**src/rtl/pong_engine2p.sv**
```systemverilog
// +----------------------------------------------------------------------------+
// | Module      : pong_engine2p                                                |
// | Description : Two-player pong game engine. Holds ball, paddle, score and   |
// |               match state, advances the game once every FRAME_DIV vsync    |
// |               frames, and renders the playfield to 1-bit colour video      |
// |               with one char_clock of latency.                              |
// |               Optional macro PONG_CPU_PLAYER_EN: right paddle tracks the   |
// |               ball automatically and key_r is ignored.                     |
// | Revision    : 1.0 - initial release                                        |
// +----------------------------------------------------------------------------+
`default_nettype none

module pong_engine2p #(
  parameter int FIELD_W     = 66,
  parameter int FIELD_H     = 37,
  parameter int CX_SHIFT    = 1,
  parameter int CY_SHIFT    = 4,
  parameter int PAD_H       = 6,
  parameter int FRAME_DIV   = 3,
  parameter int WIN_SCORE   = 7,
  parameter int PAUSE_STEPS = 20
) (
  input  logic        char_clock,
  input  logic        reset_n,
  input  logic        vsync,
  input  logic [1:0]  key_l,
  input  logic [1:0]  key_r,
  input  logic        key_start_n,
  input  logic [7:0]  char_count,
  input  logic [11:0] line_count,
  input  logic        pre_visible,
  output logic        video,
  output logic        video_r,
  output logic        video_g,
  output logic        video_b,
  output logic [7:0]  score_l,
  output logic [7:0]  score_r,
  output logic        game_over,
  output logic        winner,
  output logic [2:0]  state
);

  localparam logic [2:0] ST_IDLE     = 3'd0;
  localparam logic [2:0] ST_SERVE    = 3'd1;
  localparam logic [2:0] ST_PLAY     = 3'd2;
  localparam logic [2:0] ST_POINT    = 3'd3;
  localparam logic [2:0] ST_GAMEOVER = 3'd4;

  localparam int         c_DIV_W     = (FRAME_DIV > 1) ? $clog2(FRAME_DIV) : 1;
  localparam logic [c_DIV_W-1:0] c_DIV_MAX = c_DIV_W'(FRAME_DIV - 1);

  localparam logic [7:0] c_BALL_X0   = 8'(FIELD_W / 2);
  localparam logic [7:0] c_BALL_Y0   = 8'(FIELD_H / 2);
  localparam logic [7:0] c_PAD_Y0    = 8'((FIELD_H - PAD_H) / 2);
  localparam logic [7:0] c_PAD_MAX   = 8'(FIELD_H - 1 - PAD_H);
  localparam logic [7:0] c_PAD_SPAN  = 8'(PAD_H - 1);
  localparam logic [7:0] c_PAD_HALF  = 8'(PAD_H / 2);
  localparam logic [7:0] c_Y_MAX     = 8'(FIELD_H - 2);
  localparam logic [7:0] c_HIT_L     = 8'd3;
  localparam logic [7:0] c_HIT_R     = 8'(FIELD_W - 4);
  localparam logic [7:0] c_GOAL_R    = 8'(FIELD_W - 1);
  localparam logic [7:0] c_WIN       = 8'(WIN_SCORE);
  localparam logic [7:0] c_PAUSE_MAX = 8'(PAUSE_STEPS - 1);

  localparam logic [11:0] c_FW12     = 12'(FIELD_W);
  localparam logic [11:0] c_FH12     = 12'(FIELD_H);
  localparam logic [11:0] c_PADL_X12 = 12'd2;
  localparam logic [11:0] c_PADR_X12 = 12'(FIELD_W - 3);
  localparam logic [11:0] c_SPAN12   = 12'(PAD_H - 1);

  // Paddle top-row update: up wins over down, clamped inside the walls.
  function automatic logic [7:0] f_pad_next(input logic [7:0] top,
                                            input logic up, input logic dn);
    logic [7:0] nxt;
    nxt = top;
    if (up) begin
      if (top > 8'd1) nxt = top - 8'd1;
    end else if (dn) begin
      if (top < c_PAD_MAX) nxt = top + 8'd1;
    end
    return nxt;
  endfunction

  logic                r_vs_s1, r_vs_s2, r_vs_s3;
  logic [c_DIV_W-1:0]  r_div_cnt;
  logic                r_start_req;
  logic [2:0]          r_state;
  logic [7:0]          r_ball_x, r_ball_y;
  logic                r_dx_neg, r_dy_neg, r_serve_neg;
  logic [7:0]          r_pad_l, r_pad_r;
  logic [7:0]          r_score_l, r_score_r;
  logic                r_game_over, r_winner;
  logic [7:0]          r_pause;
  logic                r_video, r_video_r, r_video_g, r_video_b;

  logic                w_edge, w_step, w_start;
  logic                w_r_up, w_r_dn;
  logic [7:0]          w_pad_l_n, w_pad_r_n;
  logic                w_wall, w_hit_l, w_hit_r;
  logic                w_dx_neg_n, w_dy_neg_n;
  logic [7:0]          w_bx_n, w_by_n;
  logic [7:0]          w_sl_inc, w_sr_inc;

  assign w_edge  = r_vs_s2 & ~r_vs_s3;
  assign w_step  = w_edge && (r_div_cnt == c_DIV_MAX);
  assign w_start = r_start_req | ~key_start_n;

`ifdef PONG_CPU_PLAYER_EN
  logic w_unused_key_r;
  assign w_unused_key_r = ^key_r;
  assign w_r_up = (r_pad_r + c_PAD_HALF) > r_ball_y;
  assign w_r_dn = (r_pad_r + c_PAD_HALF) < r_ball_y;
`else
  assign w_r_up = ~key_r[0];
  assign w_r_dn = ~key_r[1];
`endif

  assign w_pad_l_n = f_pad_next(r_pad_l, ~key_l[0], ~key_l[1]);
  assign w_pad_r_n = f_pad_next(r_pad_r, w_r_up, w_r_dn);

  // Ball physics use the paddle positions from before this step.
  assign w_wall  = (r_ball_y == 8'd1 && r_dy_neg) || (r_ball_y == c_Y_MAX && !r_dy_neg);
  assign w_hit_l = r_dx_neg && (r_ball_x == c_HIT_L) &&
                   (r_ball_y >= r_pad_l) && (r_ball_y <= r_pad_l + c_PAD_SPAN);
  assign w_hit_r = !r_dx_neg && (r_ball_x == c_HIT_R) &&
                   (r_ball_y >= r_pad_r) && (r_ball_y <= r_pad_r + c_PAD_SPAN);
  assign w_dx_neg_n = r_dx_neg ^ (w_hit_l | w_hit_r);
  assign w_dy_neg_n = r_dy_neg ^ w_wall;
  assign w_bx_n = w_dx_neg_n ? r_ball_x - 8'd1 : r_ball_x + 8'd1;
  assign w_by_n = w_dy_neg_n ? r_ball_y - 8'd1 : r_ball_y + 8'd1;

  assign w_sl_inc = (r_score_l == 8'hFF) ? 8'hFF : r_score_l + 8'd1;
  assign w_sr_inc = (r_score_r == 8'hFF) ? 8'hFF : r_score_r + 8'd1;

  // vsync synchroniser, edge history and frame divider.
  always_ff @(posedge char_clock or negedge reset_n) begin
    if (!reset_n) begin
      r_vs_s1   <= 1'b0;
      r_vs_s2   <= 1'b0;
      r_vs_s3   <= 1'b0;
      r_div_cnt <= '0;
    end else begin
      r_vs_s1 <= vsync;
      r_vs_s2 <= r_vs_s1;
      r_vs_s3 <= r_vs_s2;
      if (w_edge) r_div_cnt <= (r_div_cnt == c_DIV_MAX) ? '0 : r_div_cnt + 1'b1;
    end
  end

  // Start button is remembered from any cycle until the next game step.
  always_ff @(posedge char_clock or negedge reset_n) begin
    if (!reset_n)          r_start_req <= 1'b0;
    else if (w_step)       r_start_req <= 1'b0;
    else if (!key_start_n) r_start_req <= 1'b1;
  end

  // Match state machine, ball, paddles and scores; advances on game steps only.
  always_ff @(posedge char_clock or negedge reset_n) begin
    if (!reset_n) begin
      r_state     <= ST_IDLE;
      r_ball_x    <= c_BALL_X0;
      r_ball_y    <= c_BALL_Y0;
      r_dx_neg    <= 1'b0;
      r_dy_neg    <= 1'b0;
      r_serve_neg <= 1'b0;
      r_pad_l     <= c_PAD_Y0;
      r_pad_r     <= c_PAD_Y0;
      r_score_l   <= 8'd0;
      r_score_r   <= 8'd0;
      r_game_over <= 1'b0;
      r_winner    <= 1'b0;
      r_pause     <= 8'd0;
    end else if (w_step) begin
      if (r_state != ST_GAMEOVER) begin
        r_pad_l <= w_pad_l_n;
        r_pad_r <= w_pad_r_n;
      end
      case (r_state)
        ST_IDLE: begin
          if (w_start) r_state <= ST_SERVE;
        end
        ST_SERVE: begin
          r_ball_x <= c_BALL_X0;
          r_ball_y <= c_BALL_Y0;
          r_dx_neg <= r_serve_neg;
          r_dy_neg <= 1'b0;
          r_state  <= ST_PLAY;
        end
        ST_PLAY: begin
          r_ball_x <= w_bx_n;
          r_ball_y <= w_by_n;
          r_dx_neg <= w_dx_neg_n;
          r_dy_neg <= w_dy_neg_n;
          if (w_bx_n == 8'd0) begin
            // Left side conceded: right scores, next serve heads left.
            r_score_r   <= w_sr_inc;
            r_serve_neg <= 1'b1;
            r_pause     <= 8'd0;
            if (w_sr_inc == c_WIN) begin
              r_state     <= ST_GAMEOVER;
              r_game_over <= 1'b1;
              r_winner    <= 1'b1;
            end else begin
              r_state <= ST_POINT;
            end
          end else if (w_bx_n == c_GOAL_R) begin
            r_score_l   <= w_sl_inc;
            r_serve_neg <= 1'b0;
            r_pause     <= 8'd0;
            if (w_sl_inc == c_WIN) begin
              r_state     <= ST_GAMEOVER;
              r_game_over <= 1'b1;
              r_winner    <= 1'b0;
            end else begin
              r_state <= ST_POINT;
            end
          end
        end
        ST_POINT: begin
          if (r_pause == c_PAUSE_MAX) r_state <= ST_SERVE;
          else                        r_pause <= r_pause + 8'd1;
        end
        ST_GAMEOVER: begin
          if (w_start) begin
            r_score_l   <= 8'd0;
            r_score_r   <= 8'd0;
            r_game_over <= 1'b0;
            r_state     <= ST_SERVE;
          end
        end
        default: r_state <= ST_IDLE;
      endcase
    end
  end

  logic [7:0]  w_cx;
  logic [11:0] w_cx12, w_cy12, w_bx12, w_by12, w_pl12, w_pr12;
  logic        w_in_field, w_border, w_paddle, w_ball, w_fg;

  assign w_cx   = char_count >> CX_SHIFT;
  assign w_cx12 = {4'd0, w_cx};
  assign w_cy12 = line_count >> CY_SHIFT;
  assign w_bx12 = {4'd0, r_ball_x};
  assign w_by12 = {4'd0, r_ball_y};
  assign w_pl12 = {4'd0, r_pad_l};
  assign w_pr12 = {4'd0, r_pad_r};

  assign w_in_field = (w_cx12 < c_FW12) && (w_cy12 < c_FH12);
  assign w_border   = w_in_field && ((w_cy12 == 12'd0) || (w_cy12 == c_FH12 - 12'd1) ||
                                     (w_cx12 == 12'd0) || (w_cx12 == c_FW12 - 12'd1));
  assign w_paddle   = w_in_field &&
                      (((w_cx12 == c_PADL_X12) && (w_cy12 >= w_pl12) && (w_cy12 <= w_pl12 + c_SPAN12)) ||
                       ((w_cx12 == c_PADR_X12) && (w_cy12 >= w_pr12) && (w_cy12 <= w_pr12 + c_SPAN12)));
  assign w_ball     = w_in_field && (r_state != ST_IDLE) &&
                      (w_cx12 == w_bx12) && (w_cy12 == w_by12);
  assign w_fg       = w_border | w_paddle;

  // Registered pixel render.
  always_ff @(posedge char_clock or negedge reset_n) begin
    if (!reset_n) begin
      r_video   <= 1'b0;
      r_video_r <= 1'b0;
      r_video_g <= 1'b0;
      r_video_b <= 1'b0;
    end else begin
      r_video   <= pre_visible & (w_fg | w_ball);
      r_video_r <= pre_visible & w_ball;
      r_video_g <= pre_visible & w_fg;
      r_video_b <= pre_visible & ~(w_fg | w_ball);
    end
  end

  assign video     = r_video;
  assign video_r   = r_video_r;
  assign video_g   = r_video_g;
  assign video_b   = r_video_b;
  assign score_l   = r_score_l;
  assign score_r   = r_score_r;
  assign game_over = r_game_over;
  assign winner    = r_winner;
  assign state     = r_state;

endmodule

`default_nettype wire

```
**config.mk**
```make
export PLATFORM = asap7
export DESIGN_NAME = pong_engine2p
export DESIGN_NICKNAME = d
export VERILOG_FILES = /design/src/rtl/pong_engine2p.sv
export SDC_FILE = /design/constraint.sdc
export NUM_CORES = 1
export LEC_CHECK = 0
export BUFFER_PORTS_ARGS = -buffer_cell BUFx2_ASAP7_75t_R
export CORE_MARGIN = 1.5
export CORE_UTILIZATION = 50
export CORNER = TC
export DETAILED_ROUTE_END_ITERATION = 8
export GPL_TIMING_DRIVEN = 0
export PLACE_DENSITY = 0.75
export SLEW_MARGIN = 20
export SYNTH_ARGS = -nofsm -noshare
export SYNTH_HDL_FRONTEND = slang
export SYNTH_SLANG_ARGS = --single-unit
```
**constraint.sdc**
```tcl
# times in ps, capacitances in fF
create_clock -name char_clock -period 900 [get_ports char_clock]
set_input_delay 135 -clock char_clock [delete_from_list [all_inputs] [get_ports char_clock]]
set_output_delay 135 -clock char_clock [all_outputs]
set_load 1 [all_outputs]
```
==> results by group <==
Timing
  – Tmin final: 663 ps
  – Max-slew violation count: 0
  – Fmax: about 1.5 GHz
  – RSZ-0062 raised after global routing: false
  – Fin Setup TNS: 0 ps
  – Part of the cycle the worst path needs: between 70% and 80%
  – Worst setup margin: 237 ps
  – Final setup vio count: 0
  – Worst Tran Pin Value: approximately 84 ps
  – Slew HR: 73.8%
  – Clk_skew: roughly 5.3 ps
  – Hold Fails Final Rpt: 0

Synth
  – Avg Cell Area, Syn: 0.123 µm²
  – Post-synthesis register bit count: 74
  – Syn. warnings: 1
  – Synthesized area: 105 µm²
  – Post-synthesis cell count: approximately 850
  – Synth area leaders: DFFASRHQNx1 (27%), XNOR2x2 (6.7%), OA21x2 (6.1%), AO21x1 (4.7%), INVx1 (4.1%)
  – Post-synth top area cell: DFFASRHQNx1
  – Count of cell types in the netlist: 48
  – Sequential area share after synthesis: a little over a quarter
  – Post-synth top area share: between 20 and 30%
  – FFs w/ async S/R, synth: between 90% and 100%
  – Post-synth top flop: DFFASRHQNx1

Route
  – Vias per inst: 7.66
  – Total number of vias: 8318
  – DR WL M3: 1100 µm
  – WL/cell: roughly 2.1 µm
  – WL M2: about 860 µm
  – Drc violations: 0
  – DRT iter0 DRCs: 230
  – Final ANT Viol Nets: 0
  – Pre-Repair DR Iteration Count: 4
  – WL final: between 2000 and 2500 µm
  – M4 WL: between 200 and 250 µm

Run status
  – Status: complete, no violations

Final layout
  – Diodes inserted: 0
  – Post-layout util: 56.4%
  – Area of the multi-input gates: about 66 µm²
  – Post-route cell area: about 120 µm²
  – Fill cells: 1142
  – Fin nets: between 1000 and 1500
  – Area delta synth->final: 11.2%
  – Share of cells above drive strength 1: between 30% and 40%
  – Storage element area: between 20 and 30 µm²

Die
  – Starting Density: approximately half
  – Total Die Area: between 300 and 400 µm²
  – Num rows: 53
  – Die X: between 15 and 20 µm
  – Core footprint: roughly 210 µm²
  – Number of I/O pins: 54
  – Die H: between 15 and 20 µm

Clock tree
  – Post-CTS setup buffers: 0
  – Clock Latency Late Sink: just under 70 ps
  – Clock Tree Root: BUFx4
  – Number of CTS-inserted buffers: 9
  – Clock Sinks: 74
  – Post-CTS Hold Fix Bufs: 0
  – Worst-path clk slew: about 25 ps
  – Post-cts sizing count: 0
  – CTS H-tree lvls: 3
  – CTS Buffer Depth: 2
  – CTS tree: built

Global routing
  – GRT overflow: 0
  – All-Layer GR Usage: between 8 and 9%
  – First-pass GRT wire length: approximately 3500 µm
  – Vias in the first global route: 7238
  – Largest net degree at the start of global routing: 36

Worst setup path
  – Crit. End Element: register
  – CP Launch Type: register
  – Crit path kind: reg -> reg
  – R2R Path Start: r_pad_r[1]
  – Worst-path fanout max: 10
  – Worst setup path start: r_pad_r[1]
  – Req. time, crit path: 950 ps
  – CP Data Arrival Time: around 700 ps

Place
  – Dpl cell area: ~110 µm²
  – Gpl congestion: slightly below 0.6
  – IO buf count: 41
  – Dpl ws: 251 ps
  – Detailed-placement wirelength estimate: about 1700 µm

Worst hold path
  – Worst Hold Launch: r_vs_s1
  – Hold Path Class: reg -> reg

Job
  – Max Cap Violations: 0

Pwr
  – Power density cells: between 5000 and 6000 nW/µm²
  – Total Power: 0.000625 W
  – VDD IR-drop max: 1.86 mV
  – P_leak: 97.9 nW
cell type report:
cell class,count,share of cell area (%)
sequential,74,24.1
buffer,64,5.04
tie,74,2.78
inverter,99,3.73
tap,106,2.66
timing repair buffer,43,3.08
clock inverter,4,0.526
clock buffer,12,1.09
multi-input combinational,610,57.0
worst max-delay path, cell delays in order, from the launching register on:
cell and delay [ps]:
DFFASRHQNx1 67, BUFx6f 28, OA21x2 36, BUFx12f 26, OAI21x1 18, AND4x1 39
OAI22x1 14, OR5x1 39, AO32x1 41, NAND3x1 29, BUFx6f 26, AND2x4 28
AO221x1 32, AO221x1 33, AND5x1 51, NAND3x1 23, AO21x2 41, BUFx6f 28
NAND2x1 14, OA21x2 23
power breakdown:
part           internal [W]  total (W)  switching, W
clock network     0.0000275  0.0000662     0.0000386
registers          0.000106   0.000127     0.0000202
logic              0.000215   0.000432      0.000217
worst paths after layout:
path / to / slack [ps] / cells past startpoint
max in group asynchronous: r_ball_x[5] / 716 / 3
max: score_r[0] / 237 / 19
min: r_vs_s2 / 46 / 1
max reg2reg: score_r[0] / 237 / 19
min reg2reg: r_vs_s2 / 46 / 1
min in group asynchronous: video_b / 73 / 1
state kept, by name (all words and copies together) (netlist names):
name	cells
r_ball_x	8
r_ball_y	8
r_pad_l	8
r_pad_r	8
r_pause	8
score_l	8
score_r	8
state	3
r_div_cnt	2
game_over	1
r_dx_neg	1
r_dy_neg	1
r_serve_neg	1
r_start_req	1
r_vs_s1	1
r_vs_s2	1
r_vs_s3	1
video	1
video_b	1
video_g	1
video_r	1
winner	1
placed cells by master, fill, tap and decap left out, types with 8 or more instances in the layout:
cell type     n
NAND2x1      43
AND4x1       29
OAI21x1      21
AO21x1       56
OR3x1        46
BUFx2        92
AND2x2       34
MAJx2        29
AOI21x1      14
INVx1        98
TIEHIx1      74
AO221x1       9
OR4x1        25
NOR2x1       27
OR2x2        22
DFFASRHQNx1  74
AO32x1       10
OA21x2       63
AND3x1       42
XNOR2x2      44
BUFx6f        8
BUFx4         9
OA211x2      19
XOR2x2       10
metrics by stage:
stage / instances / hold WS, ps
global placement: 1068 / 47.1
floorplan: 921 / 46.6
global route: 1086 / 47.1
detailed placement: 1070 / 47.2
CTS: 1086 / 46.2
finish: 1086 / 46.1
cell families (layout without fill, tap and decap cells):
kind of cell	after synthesis	in the layout	synth area share (%)
adders and majority gates	29	29	3.64
and+or+nand+nor	292	292	26.2
other	1	74	0.0418
xor gates and xnor gates	56	56	8.61
DFF	74	74	26.8
buffers and inverters	163	222	9.75
AOI/OAI and AO/OA	233	233	24.9
per-layer routing:
layer	GRT usage, %	share of wire, %	vias to the layer above
M1	-	-	3166
M2	21.3	38	4554
M3	17.4	49	535
M4	2.23	11	61
M5	1.69	2.3	2
M6	0	0	0
M7	0	0	-
synthesized netlist by cell type (all sizes together) (4+ instances only):
cell       number
OAI22           6
INV            99
AND4           29
AOI211          4
BUF            64
OR5             4
NOR2           27
OA22            4
AO32           10
AOI21          14
AOI22           5
OR4            26
AND2           35
AO221           9
AO22            7
AND5            7
NOR3            7
XOR2           10
OA211          19
OAI21          21
XNOR2          46
AND3           43
OA21           63
OR2            22
DFFASRHQN      74
AO21           63
MAJ            29
OR3            47
NAND2          43
Power figures use the tool's default switching activity.
